`config.mk`:
```
export PLATFORM = ihp-sg13g2
export DESIGN_NAME = prog_loader
export DESIGN_NICKNAME = d
export VERILOG_FILES = /design/src/rtl/prog_loader_pkg.sv /design/src/rtl/word_serializer.sv /design/src/rtl/prog_loader.sv
export SDC_FILE = /design/constraint.sdc
export NUM_CORES = 1
export LEC_CHECK = 0
export BUFFER_PORTS_ARGS = -buffer_cell sg13g2_buf_2
export CORE_MARGIN = 22
export CORE_UTILIZATION = 59
export DETAILED_ROUTE_END_ITERATION = 12
export PLACE_DENSITY_LB_ADDON = 0.2
export SLEW_MARGIN = 0
export SYNTH_ARGS = -nofsm -noshare
export SYNTH_HDL_FRONTEND = slang
export SYNTH_SLANG_ARGS = --single-unit
```
`constraint.sdc`:
```
create_clock -name clk -period 3.6 [get_ports clk]
set_input_delay 0.54 -clock clk [delete_from_list [all_inputs] [get_ports clk]]
set_output_delay 0.54 -clock clk [all_outputs]
set_load 0.03 [all_outputs]
```
`src/rtl/prog_loader_pkg.sv`:
```
// Shared types and helpers for the program loader.
// Latency: n/a (declarations only).
// Backpressure: n/a.
package prog_loader_pkg;

    localparam int BYTE_W = 8;

    typedef enum logic [2:0] {
        ST_IDLE,
        ST_HOLD,
        ST_LOAD,
        ST_WRITE,
        ST_RUN,
        ST_DONE,
        ST_ERROR
    } state_t;

    // Number of byte lanes in one instruction word.
    function automatic int lane_count(input int xlen);
        return xlen / BYTE_W;
    endfunction

endpackage

```
`src/rtl/word_serializer.sv`:
```
// Splits one latched word into consecutive little-endian byte writes.
// Latency: first byte the cycle after load, one byte per cycle, word_done on the last lane.
// Backpressure: none; the caller must not load while a word is still in flight.
module word_serializer
    import prog_loader_pkg::*;
#(
    parameter int XLEN = 32,
    parameter int AW   = 10
) (
    input  logic            clk,
    input  logic            rst,
    input  logic            load,
    input  logic [XLEN-1:0] word,
    input  logic [AW-1:0]   base_addr,
    output logic            mem_we,
    output logic [AW-1:0]   mem_addr,
    output logic [7:0]      mem_wdata,
    output logic            word_done
);

    localparam int LANES = lane_count(XLEN);
    localparam int LW    = (LANES > 1) ? $clog2(LANES) : 1;

    logic [XLEN-1:0] shreg;
    logic [LW-1:0]   lane;

    // The low byte of the shift register is always the byte being written.
    assign mem_wdata = shreg[BYTE_W-1:0];
    assign word_done = mem_we && (lane == LW'(LANES - 1));

    // Latch a word, then walk its lanes; async reset drops mem_we at once.
    always_ff @(posedge clk or negedge rst) begin
        if (!rst) begin
            mem_we   <= 1'b0;
            mem_addr <= '0;
            shreg    <= '0;
            lane     <= '0;
        end else if (load) begin
            mem_we   <= 1'b1;
            mem_addr <= base_addr;
            shreg    <= word;
            lane     <= '0;
        end else if (mem_we) begin
            if (word_done) begin
                mem_we <= 1'b0;
            end else begin
                lane     <= lane + LW'(1);
                mem_addr <= mem_addr + AW'(1);
                shreg    <= shreg >> BYTE_W;
            end
        end
    end

endmodule

```
`src/rtl/prog_loader.sv`:
```
// Program loader: holds the core in reset, writes streamed words into byte memory, then runs it for a budget.
// Latency: one word per XLEN/8+1 cycles; core_rst falls the cycle after the final byte (or checksum beat).
// Backpressure: s_ready is high only in LOAD; upstream holds words while it is low.
// Optional: define PROG_LOADER_CHECKSUM_EN to require a trailing checksum beat after the last word.
module prog_loader
    import prog_loader_pkg::*;
#(
    parameter int XLEN        = 32,
    parameter int DEPTH_WORDS = 256,
    parameter int AW          = $clog2(DEPTH_WORDS * XLEN / 8),
    parameter int RST_CYCLES  = 4,
    parameter int RUN_CYCLES  = 50
) (
    input  logic                          clk,
    input  logic                          rst,
    input  logic                          start,
    input  logic                          s_valid,
    input  logic [XLEN-1:0]               s_data,
    input  logic                          s_last,
    output logic                          s_ready,
    output logic                          mem_we,
    output logic [AW-1:0]                 mem_addr,
    output logic [7:0]                    mem_wdata,
    output logic                          core_rst,
    output logic                          busy,
    output logic                          done,
    output logic                          err,
    output logic [AW-$clog2(XLEN/8):0]    word_count
);

    localparam int LANES = lane_count(XLEN);
    localparam int WCW   = AW - $clog2(LANES) + 1;

    state_t        state;
    logic [31:0]   cnt;
    logic          last_q;
    logic          hs;
    logic          full;
    logic          ser_load;
    logic          word_done;
    logic          start_ok;
    logic [AW-1:0] base_addr;

`ifdef PROG_LOADER_CHECKSUM_EN
    logic [XLEN-1:0] sum;
    logic            csum_beat;
`endif

    assign hs        = (state == ST_LOAD) && s_valid && s_ready;
    assign full      = (word_count == WCW'(DEPTH_WORDS));
    assign base_addr = AW'(word_count) * AW'(LANES);

    // With an unbounded run, start is the only way out of RUN short of reset.
    assign start_ok = (state == ST_IDLE) || (state == ST_DONE) || (state == ST_ERROR) ||
                      ((state == ST_RUN) && (RUN_CYCLES == 0));

    // Only real program words reach memory; the overflow word and checksum beat do not.
`ifdef PROG_LOADER_CHECKSUM_EN
    assign ser_load = hs && !full && !csum_beat;
`else
    assign ser_load = hs && !full;
`endif

    word_serializer #(
        .XLEN (XLEN),
        .AW   (AW)
    ) u_ser (
        .clk       (clk),
        .rst       (rst),
        .load      (ser_load),
        .word      (s_data),
        .base_addr (base_addr),
        .mem_we    (mem_we),
        .mem_addr  (mem_addr),
        .mem_wdata (mem_wdata),
        .word_done (word_done)
    );

    // Sequencer: hold, load, write, run, and the sticky done/err status.
    always_ff @(posedge clk or negedge rst) begin
        if (!rst) begin
            state      <= ST_IDLE;
            cnt        <= '0;
            last_q     <= 1'b0;
            s_ready    <= 1'b0;
            core_rst   <= 1'b1;
            busy       <= 1'b0;
            done       <= 1'b0;
            err        <= 1'b0;
            word_count <= '0;
`ifdef PROG_LOADER_CHECKSUM_EN
            sum        <= '0;
            csum_beat  <= 1'b0;
`endif
        end else if (start && start_ok) begin
            state      <= ST_HOLD;
            cnt        <= '0;
            s_ready    <= 1'b0;
            core_rst   <= 1'b1;
            busy       <= 1'b1;
            done       <= 1'b0;
            err        <= 1'b0;
            word_count <= '0;
`ifdef PROG_LOADER_CHECKSUM_EN
            sum        <= '0;
            csum_beat  <= 1'b0;
`endif
        end else begin
            case (state)
                ST_HOLD: begin
                    if ((cnt + 32'd1) >= 32'(RST_CYCLES)) begin
                        state   <= ST_LOAD;
                        s_ready <= 1'b1;
                    end else begin
                        cnt <= cnt + 32'd1;
                    end
                end
                ST_LOAD: begin
                    if (hs) begin
                        s_ready <= 1'b0;
`ifdef PROG_LOADER_CHECKSUM_EN
                        if (csum_beat) begin
                            if ((sum + s_data) == '0) begin
                                state    <= ST_RUN;
                                core_rst <= 1'b0;
                                cnt      <= '0;
                            end else begin
                                state <= ST_ERROR;
                                err   <= 1'b1;
                                busy  <= 1'b0;
                            end
                        end else
`endif
                        if (full) begin
                            state <= ST_ERROR;
                            err   <= 1'b1;
                            busy  <= 1'b0;
                        end else begin
                            state  <= ST_WRITE;
                            last_q <= s_last;
`ifdef PROG_LOADER_CHECKSUM_EN
                            sum    <= sum + s_data;
`endif
                        end
                    end
                end
                ST_WRITE: begin
                    if (word_done) begin
                        word_count <= word_count + WCW'(1);
                        if (last_q) begin
`ifdef PROG_LOADER_CHECKSUM_EN
                            csum_beat <= 1'b1;
                            state     <= ST_LOAD;
                            s_ready   <= 1'b1;
`else
                            state    <= ST_RUN;
                            core_rst <= 1'b0;
                            cnt      <= '0;
`endif
                        end else begin
                            state   <= ST_LOAD;
                            s_ready <= 1'b1;
                        end
                    end
                end
                ST_RUN: begin
                    if ((RUN_CYCLES != 0) && ((cnt + 32'd1) >= 32'(RUN_CYCLES))) begin
                        state    <= ST_DONE;
                        done     <= 1'b1;
                        core_rst <= 1'b1;
                        busy     <= 1'b0;
                    end else if (RUN_CYCLES != 0) begin
                        cnt <= cnt + 32'd1;
                    end
                end
                ST_IDLE, ST_DONE, ST_ERROR: begin
                end
                default: begin
                    state    <= ST_IDLE;
                    core_rst <= 1'b1;
                    busy     <= 1'b0;
                    s_ready  <= 1'b0;
                end
            endcase
        end
    end

endmodule

```
`ihp-sg13g2_excerpts/config.mk`:
```
# From ihp-sg13g2/config.mk (excerpt)
# The design's config.mk overrides what is set with ?=.
export DONT_USE_CELLS += \
sg13g2_lgcp_1 \
sg13g2_sighold \
sg13g2_slgcp_1 \
sg13g2_dfrbp_2
export IO_PLACER_V ?= Metal2
export IO_PLACER_H ?= Metal3
export MIN_ROUTING_LAYER    ?= Metal2
export MAX_ROUTING_LAYER    ?= Metal5
```
`ihp-sg13g2_excerpts/tech.lef`:
```
# From ihp-sg13g2/lef/sg13g2_tech.lef (excerpt)
LAYER Metal2
  TYPE ROUTING ;
  DIRECTION VERTICAL ;
  PITCH 0.48 ;
  WIDTH 0.20 ;
END Metal2
LAYER Metal3
  TYPE ROUTING ;
  DIRECTION HORIZONTAL ;
  PITCH 0.42 ;
  WIDTH 0.20 ;
END Metal3
LAYER Metal4
  TYPE ROUTING ;
  DIRECTION VERTICAL ;
  PITCH 0.48 ;
  WIDTH 0.20 ;
END Metal4
LAYER Metal5
  TYPE ROUTING ;
  DIRECTION HORIZONTAL ;
  PITCH 0.42 ;
  WIDTH 0.20 ;
END Metal5
# From ihp-sg13g2/lef/sg13g2_stdcell.lef (excerpt)
SITE CoreSite
  CLASS CORE ;
  SIZE 0.48 BY 3.78 ;
END CoreSite
```
`ihp-sg13g2_excerpts/setRC.tcl`:
```
# From ihp-sg13g2/setRC.tcl (excerpt)
# kohm/um and pF/um, for estimates until the routed wires are extracted.
set_layer_rc -layer Metal2 -resistance 2.53519E-03 -capacitance 1.69121E-04
set_layer_rc -layer Metal3 -resistance 1.54329E-03 -capacitance 1.82832E-04
set_layer_rc -layer Metal4 -resistance 6.31424E-04 -capacitance 1.66454E-04
set_layer_rc -layer Metal5 -resistance 6.84051E-04 -capacitance 8.57431E-05
set_wire_rc -signal -resistance 2.07259E-03 -capacitance 1.73072E-04
set_wire_rc -clock -resistance 2.48603E-03 -capacitance 1.44812E-04
```
`ihp-sg13g2_excerpts/cells.lib`:
```
/* Excerpt of the cell library that the flow read, with its values unchanged. Cells: for some kinds
   of gate, the type with the most total area after synthesis of run 1. Some cells of the worst
   setup path after synthesis of run 1 are included. Delay tables are given for some arcs of that
   path. Of an arc's conditions, only those that set its delay on the path are kept. The other
   tables are samples, cut to their first index points. Everything else is left out. */
/* ihp-sg13g2/lib/sg13g2_stdcell_typ_1p20V_25C.lib */
library (sg13g2_stdcell_typ_1p20V_25C) {
  delay_model : table_lookup;
  capacitive_load_unit (1,pf);
  leakage_power_unit : "1pW";
  time_unit : "1ns";
  voltage_unit : "1V";
  nom_temperature : 25;
  nom_voltage : 1.2;
  operating_conditions (sg13g2_stdcell_typ_1p20V_25C) {
    process : 1;
    temperature : 25;
    voltage : 1.2;
  }
  lu_table_template (TIMING_DELAY_7x7ds1) {
    variable_1 : input_net_transition;
    variable_2 : total_output_net_capacitance;
  }
  power_lut_template (passive_POWER_7x1ds1) {
    variable_1 : input_transition_time;
  }
  cell (sg13g2_a221oi_1) {
    area : 14.5152;
    pin (Y) {
      direction : "output";
      function : "!((A1*A2)+(B1*B2)+C1)";
      timing () {
        related_pin : "B1";
        timing_sense : negative_unate;
        timing_type : combinational;
        when : "(A1 * !A2 * B2 * !C1)";
        cell_rise (TIMING_DELAY_7x7ds1) {
          index_1 ("0.0186, 0.0966, 0.174, 0.3294, 0.6408, 1.263, 2.5074");
          index_2 ("0.001, 0.0234, 0.039, 0.0648, 0.108, 0.18, 0.3");
          values ( \
            "0.0954356, 0.296232, 0.433787, 0.660945, 1.04095, 1.67418, 2.72955", \
            "0.122105, 0.32595, 0.464102, 0.691878, 1.0722, 1.70558, 2.76193", \
            "0.141586, 0.351917, 0.490416, 0.718543, 1.0994, 1.73289, 2.78956", \
            "0.169938, 0.40228, 0.54362, 0.772564, 1.15366, 1.78748, 2.84372", \
            "0.207464, 0.48954, 0.64349, 0.881386, 1.26593, 1.90095, 2.95675", \
            "0.254606, 0.618826, 0.801697, 1.06937, 1.4767, 2.12261, 3.17955", \
            "0.323366, 0.80188, 1.03714, 1.36095, 1.83484, 2.5348, 3.6255" \
          );
        }
      }
    }
    pin (A1) {
      direction : "input";
      capacitance : 0.00296655;
    }
    pin (A2) {
      direction : "input";
      capacitance : 0.00300247;
    }
    pin (B1) {
      direction : "input";
      capacitance : 0.00292453;
    }
    pin (B2) {
      direction : "input";
      capacitance : 0.00302059;
    }
    pin (C1) {
      direction : "input";
      capacitance : 0.0028559;
    }
  }
  cell (sg13g2_and2_1) {
    area : 9.072;
    cell_leakage_power : 137.61;
    pin (X) {
      direction : "output";
      function : "(A*B)";
    }
    pin (A) {
      direction : "input";
      capacitance : 0.00254256;
    }
    pin (B) {
      direction : "input";
      capacitance : 0.00253612;
    }
  }
  cell (sg13g2_buf_2) {
    area : 9.072;
    pin (X) {
      direction : "output";
      function : "A";
      timing () {
        related_pin : "A";
        timing_sense : positive_unate;
        timing_type : combinational;
        cell_rise (TIMING_DELAY_7x7ds1) {
          index_1 ("0.0186, 0.0966, 0.174, 0.3294, 0.6408, 1.263, 2.5074");
          index_2 ("0.001, 0.0468, 0.078, 0.1296, 0.216, 0.36, 0.6");
          values ( \
            "0.0560683, 0.126202, 0.169967, 0.241918, 0.362315, 0.562233, 0.895548", \
            "0.0935084, 0.164723, 0.20844, 0.280341, 0.400506, 0.601202, 0.934418", \
            "0.117733, 0.190429, 0.234213, 0.306203, 0.42641, 0.626761, 0.960431", \
            "0.152792, 0.229717, 0.272788, 0.344359, 0.46425, 0.664215, 0.997503", \
            "0.200937, 0.287749, 0.330368, 0.401223, 0.520785, 0.719891, 1.05289", \
            "0.26609, 0.368462, 0.411913, 0.48229, 0.601108, 0.800279, 1.13212", \
            "0.354724, 0.48041, 0.528316, 0.600564, 0.719995, 0.917843, 1.24889" \
          );
        }
      }
    }
    pin (A) {
      direction : "input";
      capacitance : 0.00261926;
    }
  }
  cell (sg13g2_dfrbpq_1) {
    area : 48.9888;
    cell_leakage_power : 510.516;
    pin (Q) {
      direction : "output";
      function : "IQ";
    }
    pin (CLK) {
      direction : "input";
      capacitance : 0.00276968;
      internal_power () {
        rise_power (passive_POWER_7x1ds1) {
          index_1 ("0.0186, 0.0966, 0.174");
          values ( \
            "0.0110468, 0.0106605, 0.0106869" \
          );
        }
      }
    }
    pin (D) {
      direction : "input";
      capacitance : 0.00141962;
    }
    pin (RESET_B) {
      direction : "input";
      capacitance : 0.00508666;
    }
    ff (IQ,IQN) {
      clear : "RESET_B'";
      clocked_on : "CLK";
      next_state : "D";
    }
  }
  cell (sg13g2_mux2_1) {
    area : 18.144;
    cell_leakage_power : 246.339;
    pin (X) {
      direction : "output";
      function : "(!S*A0)+(S*A1)";
    }
    pin (A0) {
      direction : "input";
      capacitance : 0.00278055;
    }
    pin (A1) {
      direction : "input";
      capacitance : 0.00288461;
    }
    pin (S) {
      direction : "input";
      capacitance : 0.00505031;
    }
  }
  cell (sg13g2_nand2_2) {
    area : 10.8864;
    pin (Y) {
      direction : "output";
      function : "!(A*B)";
      timing () {
        related_pin : "B";
        timing_sense : negative_unate;
        timing_type : combinational;
        cell_rise (TIMING_DELAY_7x7ds1) {
          index_1 ("0.0186, 0.0966, 0.174, 0.3294, 0.6408, 1.263, 2.5074");
          index_2 ("0.001, 0.0468, 0.078, 0.1296, 0.216, 0.36, 0.6");
          values ( \
            "0.0246127, 0.0903247, 0.133784, 0.205462, 0.325464, 0.525477, 0.858124", \
            "0.0487727, 0.133504, 0.17829, 0.250165, 0.370137, 0.570481, 0.902809", \
            "0.0611994, 0.168046, 0.21761, 0.292105, 0.412426, 0.612261, 0.945095", \
            "0.0776601, 0.22231, 0.28416, 0.370306, 0.49817, 0.700453, 1.03333", \
            "0.0970966, 0.301209, 0.384331, 0.496352, 0.649772, 0.871069, 1.21215", \
            "0.117837, 0.402762, 0.52099, 0.672913, 0.87744, 1.15228, 1.53852", \
            "0.135257, 0.528177, 0.697817, 0.918504, 1.20165, 1.57283, 2.06489" \
          );
        }
      }
    }
    pin (A) {
      direction : "input";
      capacitance : 0.00559162;
    }
    pin (B) {
      direction : "input";
      capacitance : 0.00571313;
    }
  }
  cell (sg13g2_nor2_1) {
    area : 7.2576;
    cell_leakage_power : 82.9235;
    pin (Y) {
      direction : "output";
      function : "!(A+B)";
    }
    pin (A) {
      direction : "input";
      capacitance : 0.00304068;
    }
    pin (B) {
      direction : "input";
      capacitance : 0.00291906;
    }
  }
}
```
# After elaboration in Yosys (flattened, before gate mapping)
# Index checks and enable logic that the tools add are counted.
# op_classes
eq_ne	22
n_lt_le_gt_ge	2
bitwise	2
reduce_logical	32
add_sub_neg	4
n_mux	51
# op_table
cell	count
$mux W32	8
$pmux W32 S3	1
$add A32 B1 Y32 const B	1
$ge A32 B3 Y1 const B	1
$ge A32 B6 Y1 const B	1
$mux W10	3
$mux W9	3
$mux W1	22
$mux W3	7
$reduce_bool A2 Y1	8
$ne A3 B3 Y1 const B	5
$pmux W3 S5	1
$reduce_and A5 Y1	3
$reduce_and A4 Y1	3
$add A10 B1 Y10 const B	1
$reduce_or A5 Y1	2
$add A9 B1 Y9 const B	1
$eq A3 B3 Y1 const B	3
$eq A9 B9 Y1 const B	1
$ne A3 B2 Y1 const B	3
$eq A3 B2 Y1 const B	2
$mux W2	3
$ne A2 B1 Y1 const B	3
$pmux W1 S3	2
16 further kinds	25
# totals
out_inout_bits	33
inputBits	37
regBits	95
wordCells	126

# Longest topological paths before layout
# Gate-level depths: netlist of run 1.
# logic_depth
depth_word	6
ltp_mapped	11
ltp_nobuf	6

# Cells and area by module
# From an unflattened synthesis of run 1, not the netlist that was laid out.
# hier_totals
cells_unflattened	473
area_unflattened_um2	8705.2
# by_module_without_submodules
mod	n_inst	area_per_inst_um2	seq_area_each_um2	cells_each
prog_loader	1	4700.8	2449.4	279
word_serializer	1	4004.4	2204.5	194

# Worst setup path after synthesis of run 1
# Ideal clock, no wire load.
# synth_path
path_kind	input-to-reg
start	in start
end	reg cnt[0]
arrival_ps	1409
path_slack_ps	2069
path_buffers	3
setup_ps	122
path_stages	9
required_time_ps	3478
path_cell_list	buf_4 -> nand2_1 -> o21ai_1 -> a221oi_1 -> buf_2 -> nand3_1 -> nand2_2 -> buf_8 -> mux2_1
# synth_between
elab_chain_len	3
elab_cells_between_ends	8
classes_between	eq/ne (4); mux (1); reduce/logical (3)
# synth_lines
item	line	source
start: declaration	prog_loader.sv:16	input logic start,
$logic_and A1 B1 Y1 (*)	prog_loader.sv:95	end else if (start && start_ok) begin
$ne A3 B3 Y1 (no line), or another cell as far along	--	
$reduce_and A5 Y1 (no line)	--	
end signal: assignment	prog_loader.sv:115	cnt <= cnt + 32'd1;
end signal: assignment	prog_loader.sv:173	cnt <= cnt + 32'd1;
end: declaration	prog_loader.sv:35	logic [31:0] cnt;
# Mark *: on every way between the ends. The rest lies on a longest branch, timed or not.
# A chain may end at the register's enable or synchronous reset.

# Final worst setup path of run 1
# layout_path
start	reg word_count[1]
end	reg u_ser.shreg[22]
# layout_between
elab_chain_len	5
elab_cells_between_ends	7
classes_between	eq/ne (2); mux (1); reduce/logical (4)
# layout_lines
item	line	source
start: declaration	prog_loader.sv:28	output logic [AW-$clog2(XLEN/8):0] word_count
start signal: assignment	prog_loader.sv:149	word_count <= word_count + WCW'(1);
$eq A9 B9 Y1 (*)	prog_loader.sv:50	assign full = (word_count == WCW'(DEPTH_WORDS));
$logic_not A1 Y1 (*)	prog_loader.sv:61	assign ser_load = hs && !full;
$logic_and A1 B1 Y1 (*)	prog_loader.sv:61	
$ne A2 B2 Y1 (no line) or $reduce_bool A2 Y1 (tied branches)	--	
$reduce_and A2 Y1 (no line)	--	
end signal: assignment	word_serializer.sv:41	shreg <= word;
end signal: assignment	word_serializer.sv:49	shreg <= shreg >> BYTE_W;
end: declaration	word_serializer.sv:24	logic [XLEN-1:0] shreg;
# Marked as above.

# Use of the excerpt's cells after synthesis of run 1
# synth_cell_usage
cell	count	total_area_um2
dfrbpq_1	95	4653.9
mux2_1	52	943.5
and2_1	33	299.4
nor2_1	35	254.0
buf_2	11	99.8
a221oi_1	4	58.1
nand2_2	1	10.9
other types (24)	228	2273.4
all cells	459	8593.0

# Slew, load and delay along the worst setup path after synthesis of run 1
# Ideal clock, no wire load.
# synth_launch
path_kind	input-to-reg
port_arrival_ns	0.5400
# synth_arcs
cell	pins	edges	input_slew_ns	fanout	load_cap_pF	arc_delay_ns	t_out_ns
buf_4	A to X	fall to fall	0.0000	10	0.0301	0.0736	0.6136
nand2_1	B to Y	fall to rise	0.0370	3	0.0093	0.0576	0.6713
o21ai_1	B1 to Y	rise to fall	0.0538	1	0.0029	0.0488	0.7201
a221oi_1	B1 to Y	fall to rise	0.0411	1	0.0027	0.1181	0.8382
buf_2	A to X	rise to rise	0.1060	6	0.0167	0.1210	0.9592
nand3_1	A to Y	rise to fall	0.0485	4	0.0142	0.1367	1.0958
nand2_2	B to Y	fall to rise	0.1412	2	0.0114	0.0780	1.1738
buf_8	A to X	rise to rise	0.0581	10	0.0363	0.0889	1.2628
mux2_1	S to X	rise to fall	0.0331	1	0.0014	0.1461	1.4088
# synth_path_end
arrival_ns	1.4088
required_time_ns	3.4780
path_slack_ns	2.0692

==> results of run 1 <==
sequential cells by signal (all words and copies together) (netlist names):
| name | cells |
|---|---|
| s_ready | 1 |
| done | 1 |
| busy | 1 |
| u_ser.lane | 2 |
| core_rst | 1 |
| state | 3 |
| last_q | 1 |
| word_count | 9 |
| u_ser.shreg | 32 |
| u_ser.mem_we | 1 |
| err | 1 |
| u_ser.mem_addr | 10 |
| cnt | 32 |
layer usage:
layer   global-route usage  up-vias  share of wire
Metal4                   0        2          0.016
Metal2               0.198     1586           0.55
Metal1                   -     1820              -
Metal5                   0        -        0.00027
Metal3               0.113       64           0.44
report_power, final:
group / internal [mW] / switching (mW)
Sequential: 1.80 / 0.140
Clock: 0.336 / 0.247
Combinational: 0.322 / 0.386
Total: 2.46 / 0.773
logic make-up (layout without fill, tap and decap cells):
kind of cell    after synthesis  in the layout  synth area share
compound gates               49             49            0.0553
xor+xnor                     20             20            0.0338
buf+inv                      62            145            0.0657
flops                        95             95             0.542
mux                          52             52             0.110
simple gates                181            181             0.194
worst max-delay path, cell delays in order, from the launching register on:
cell and delay (ps):
dfrbpq_1 240, nor4_1 180, nand4_1 310, nand2_1 220, buf_1 190, buf_1 170
buf_1 220, buf_1 220, mux2_1 200
worst paths after layout:
path / to / slack (ps) / depth (start not counted)
setup / recovery: u_ser.shreg[22] / 1550 / 8
hold / removal: cnt[23] / 280 / 1
setup reg to reg: u_ser.shreg[22] / 1550 / 8
hold reg to reg: cnt[23] / 280 / 1
max in group asynchronous: u_ser.shreg[13] / 2250 / 5
min in group asynchronous: u_ser.mem_addr[9] / 470 / 1
final cells by class:
| class | instances | area share |
|---|---|---|
| repair buffers | 106 | 0.0952 |
| clock inverters | 1 | 0.000577 |
| flip-flops and latches | 95 | 0.493 |
| clock buffers | 17 | 0.0415 |
| multi-input cells | 302 | 0.358 |
| inverters | 21 | 0.0121 |
placed cells by master (no fill, tap or decap), types with 11 or more instances in the layout:
master    count
buf_2        71
mux2_1       52
o21ai_1      26
nand3_1      19
nor4_1       11
buf_1        35
dfrbpq_1     95
nand4_1      23
and2_1       33
nand2_1      27
buf_8        16
inv_1        22
nor2_1       35
a21oi_1      16
==> qor.csv, run 1 <==
metric,value,unit
Tap Count,0,
"Top FF cell, synth",dfrbpq_1,
DIE WIDTH,165,um
Worst R2R Start,word_count[1],
Fin Clk Skew,3.93,ps
Post-DRT Antenna Nets,0,
Post-Syn Area,8590,um2
Metal3 Routed Length,6420,um
"count leader, synth",dfrbpq_1,
cell taking the most area after synthesis,dfrbpq_1,
first-pass GRT wire length,23000,um
Mapped Avg Cell Area,18.7,um2
vias in the first global route,3564,
Metal4 WL,237,um
FP Rows,31,
Area Growth Syn to Fin,9.84,%
DP HPWL,11500,um
Initial Util,0.609,
library cells used by synthesis,31,
I/O Buffers,69,
violated checks,fanout limit,
global route overflow,0,
Tot GR Track Use,0.0750,
setup slack after layout,1550,ps
path type of the worst setup path,flip-flop to flip-flop,
Place WS,1360,ps
DIE HEIGHT,165,um
core box area,14100,um2
max-slew violations,0,
max-fanout violation count,1,
die area,27100,um2
Clock Latency Late Sink,330,ps
origin of the worst min-delay path,cnt[23],
# nets final,580,
DR iter-0 viols,142,
Finished Layout Cells,542,
Final Hold Viols,0,
"Power, Total",3.23,mW
class of the worst hold path,flip-flop to flip-flop,
area of the multi-input gates,3370,um2
hold_buf cts,0,
post-cts resize count,0,
WP data required,3820,ps
average wire per standard cell,27.1,um
startpoint types,flip-flop,
vias per cell,6.41,
Slew @ Worst Pin,387,ps
P per Cell Area,342,nW/um2
total CTS buffers,17,
Root Driver,buf_4,
YS warnings,1,
fin area,9440,um2
crit path max fanout,8,
IO Count,70,
Post-synth top cells,"dfrbpq_1, mux2_1, nor2_1",
FF+latch area,4650,um2
CP Launch Point,word_count[1],
leakage power,356,nW
clk sinks,95,
Worst slew margin,0.845,
total number of vias,3472,
Syn Nets,496,
CTS max path bufs,2,
cells after synthesis,459,
CTS tree,done,
initial antenna violation count,0,
fin crit share,0.569,
"Reg clk slew, reported paths",40,ps
CP Capture Type,flip-flop,
data arrival time of the critical path,2260,ps
share of layout cells above drive strength 1,0.168,
placed insts,524,
Yosys top cell area share,0.542,
RSZ-0062 raised after global routing,no,
fillcell total,660,
Final TNS setup,0,ps
post-synthesis sequential area ratio,0.542,
Post-CTS Setup Bufs,0,
Peak VDD IR,4030,uV
DRT Pass-1 Iters,4,
Placed Area,9040,um2
final setup vio count,0,
final core utilization,0.669,
post-layout min period,2050,ps
largest cells by area after synthesis,"dfrbpq_1, mux2_1, and2_1, nor2_1, nand4_1",
highest clock rate,0.489,GHz
Max H-tree Level,4,
Max Cap Viol,0,
drt drc,0,
final WL,14700,um
Antenna Cells,0,
Fin Hold WS,284,ps
status,finished with violations,
Seq cells post-synth,95,
gpl congestion,0.481,
wire length on Metal2,8010,um
largest net degree at the start of global routing,17,
Power figures use the tool's default switching activity.
==> run 2, diff against run 1 <==
--- a/config.mk
+++ b/config.mk
@@ -5,9 +5,10 @@
 export SDC_FILE = /design/constraint.sdc
 export NUM_CORES = 1
 export LEC_CHECK = 0
+export ABC_AREA = 1
 export BUFFER_PORTS_ARGS = -buffer_cell sg13g2_buf_2
 export CORE_MARGIN = 22
-export CORE_UTILIZATION = 59
+export CORE_UTILIZATION = 52
 export DETAILED_ROUTE_END_ITERATION = 12
 export PLACE_DENSITY_LB_ADDON = 0.2
 export SLEW_MARGIN = 0
==> constraint.sdc (replaced) <==
create_clock -name clk -period 1.83 [get_ports clk]
set_input_delay 0.2745 -clock clk [delete_from_list [all_inputs] [get_ports clk]]
set_output_delay 0.2745 -clock clk [all_outputs]
set_load 0.03 [all_outputs]
==> run 2 against run 1 <==
The run ends with fanout limit, setup timing unresolved. Global-route usage rose by 0.14 points. Core utilization rose by 0.41 points. Design area rose by 14%. Via count rose by 24%. Maximum frequency fell by 27%. Synthesized cell count rose by 21%. Combinational power rose to 3.0 times the previous value. Die area rose by 9.8%. Critical path type unchanged.
==> qor.csv, run 2 <==
metric,value,unit,change
grt Metal2 use,0.202,,+0.00474
cell taking the most area after synthesis,dfrbpq_1,,
final WL,16700,um,+14%
die area,29800,um2,+9.8%
highest clock rate,0.356,GHz,-27%
first-pass GRT wire length,26300,um,+14%
Worst R2R Path Depth,23,,+15
Tap Count,0,,unchanged
Compound-Gate Fraction of Synth Area,0.0922,,+0.0369
Reg2Reg Setup Slack,-980,ps,-2530 ps
YS warnings,1,,unchanged
largest family of logic cells by synthesized area,simple AND/OR/NAND/NOR gates,,
vias in the first global route,4296,,+21%
largest net degree at the start of global routing,17,,unchanged
total number of vias,4293,,+24%
CTS max path bufs,2,,unchanged
Slew @ Worst Pin,233,ps,-154 ps
violated checks,"fanout limit, setup timing",,
setup slack after layout,-980,ps,-2530 ps
"commonest cells after routing, fill and taps aside","buf_1, dfrbpq_1, inv_1, buf_2, nand2_1",,
path type of the worst setup path,flip-flop to flip-flop,,
final core utilization,0.673,,+0.00413
Seq cells post-synth,95,,unchanged
Root Driver,buf_4,,
Antenna Cells,0,,unchanged
class of the worst hold path,primary input to flip-flop,,
grt Metal4 use,0.00344,,+0.00344
max-slew violations,0,,unchanged
DR iter-0 viols,264,,+86%
Clock Latency Late Sink,330,ps,about the same
drt drc,0,,unchanged
Yosys top cell area share,0.542,,about the same
Worst R2R Start,cnt[1],,
IO Count,70,,unchanged
grt Metal3 use,0.111,,-0.00138
DIE WIDTH,173,um,+4.8%
DRT Pass-1 Iters,4,,unchanged
average wire per standard cell,22.1,um,-19%
Post-DRT Antenna Nets,0,,unchanged
Final Hold Viols,0,,unchanged
"count leader, synth",dfrbpq_1,,
Place WS,-1010,ps,-2370 ps
status,finished with violations,,
core box area,16000,um2,+13%
"Top FF cell, synth",dfrbpq_1,,
P per Cell Area,670,nW/um2,+96%
post-layout min period,2810,ps,+763 ps
Initial Util,0.538,,-0.0712
Placed Area,9830,um2,+8.8%
Mapped Avg Cell Area,15.4,um2,-18%
library cells used by synthesis,29,,-6.5%
top flop regs,"cnt: 32 flops, u_ser.shreg: 32 flops, u_ser.mem_addr: 10 flops",,
RSZ-0062 raised after global routing,yes,,
placed insts,702,,+34%
hold_buf cts,0,,unchanged
clk sinks,95,,unchanged
post-synthesis simple-gate area fraction,0.244,,+0.0503
Post-synth top cells,"dfrbpq_1, nand2_1, inv_1",,
Syn Nets,594,,+20%
fin area,10800,um2,+14%
WP data required,2050,ps,-1770 ps
Area Growth Syn to Fin,25.1,%,
Peak VDD IR,18900,uV,+370%
"Power, Total",7.20,mW,+120%
global route overflow,0,,unchanged
crit path max fanout,8,,unchanged
cells after synthesis,557,,+21%
FP Rows,33,,+6.5%
data arrival time of the critical path,3030,ps,+770 ps
Final TNS setup,-37110,ps,-37110 ps
CP Capture Type,flip-flop,,
"Reg clk slew, reported paths",40,ps,about the same
origin of the worst min-delay path,s_data[25],,
Fin Hold WS,114,ps,-170 ps
I/O Buffers,69,,unchanged
multiplexer share of the synthesized area,0,,-0.110
Finished Layout Cells,758,,+40%
max-fanout violation count,1,,unchanged
Hold Path Stages,3,,+2
vias per cell,5.66,,-12%
most common library cell in the layout ignoring fill and taps,buf_1,,
XOR/XNOR share of the synthesized area,0.0439,,+0.0101
Max H-tree Level,4,,unchanged
DP HPWL,12500,um,+8.7%
Tot GR Track Use,0.0765,,+0.00142
startpoint types,flip-flop,,
Worst slew margin,0.907,,+0.0616
post-synthesis sequential area ratio,0.542,,about the same
Fin Clk Skew,3.79,ps,-0.135 ps
initial antenna violation count,0,,unchanged
DIE HEIGHT,173,um,+4.8%
total CTS buffers,17,,unchanged
busiest grt layer,Metal2,,
largest cells by area after synthesis,"dfrbpq_1, nand2_1, inv_1, nor2_1, o21ai_1",,
# nets final,782,,+35%
Post-Syn Area,8590,um2,unchanged
share of layout cells above drive strength 1,0.226,,+0.0577
gpl congestion,0.480,,-0.17%
final setup vio count,39,,+39
CTS tree,done,,
fin crit share,1.54,,+0.967
Hold EP,u_ser.shreg[25],,
leakage power,384,nW,+8.0%
Max Cap Viol,0,,unchanged
FF-to-FF End,cnt[15],,
[run 2: cell types whose count changed in the layout (fill, tap and decap cells not counted), sizes merged, moves of 8 or more]
cell and delta:
mux2 -52, o21ai +17, and2 -29, nor2b +13, nor3 +24, nand2 +57
xnor2 +13, buf +99, nor4 -8, inv +63, nor2 +32, nand4 -9
a22oi +24
[run 2: cell families after synthesis]
kind of cell / count (synthesis)
compound gates: 81
xor+xnor: 26
buf+inv: 106
flops: 95
simple gates: 249
[run 2: worst max path at each step]
stage	slack [ps]	end	startpoint	cells after the start
2_1_floorplan	-930	cnt[2]	cnt[1]	19
6_report	-980	cnt[15]	cnt[1]	23
3_5_place_dp	-1010	cnt[3]	cnt[2]	19
5_1_grt	-1210	cnt[3]	cnt[1]	24
3_3_place_gp	-870	cnt[4]	cnt[1]	20
4_1_cts	-910	cnt[3]	cnt[1]	21
[run 2: area by class of cell]
type | count | area, um2
Timing Repair Buffer | 191 | 1660
Clock inverter | 1 | 5.44
Sequential cell | 95 | 4660
Clock buffer | 31 | 494
Inverter | 84 | 464
Multi-Input combinational cell | 356 | 3470
Fill cell | 815 | 5230
[run 2: where the power goes]
group | internal, mW | switching, mW | total [mW]
clock | 0.747 | 0.534 | 1.28
sequential | 3.56 | 0.208 | 3.77
combinational | 0.924 | 1.23 | 2.15
[run 2: metal layers]
layer / wire, um / vias up
Metal2: 9170 / 1883
Metal1: - / 2270
Metal3: 6750 / 140
Metal5: 0 / -
Metal4: 800 / 0
[run 2: worst max-delay path: stages (launching register included)]
cell	delay [ps]
dfrbpq_2	190
buf_2	70
nand3_1	110
nor3_2	110
nand4_1	140
buf_2	120
nor3_2	90
nand4_1	210
nor3_2	130
nand4_1	170
nor3_2	120
nand4_1	130
buf_1	110
nor2_2	90
xnor2_1	110
nand2_1	80
nor2_2	70
nand2_2	50
nor2_2	100
a21o_1	150
nand2_2	120
inv_4	100
buf_8	110
nor2b_1	30
[run 2: what timing repair did]
action,in CTS,in global routing
setup buffers,15,11
resized for setup,25,24
setup endpoints to repair,40,45
cloned,0,0
pin swaps,10,13
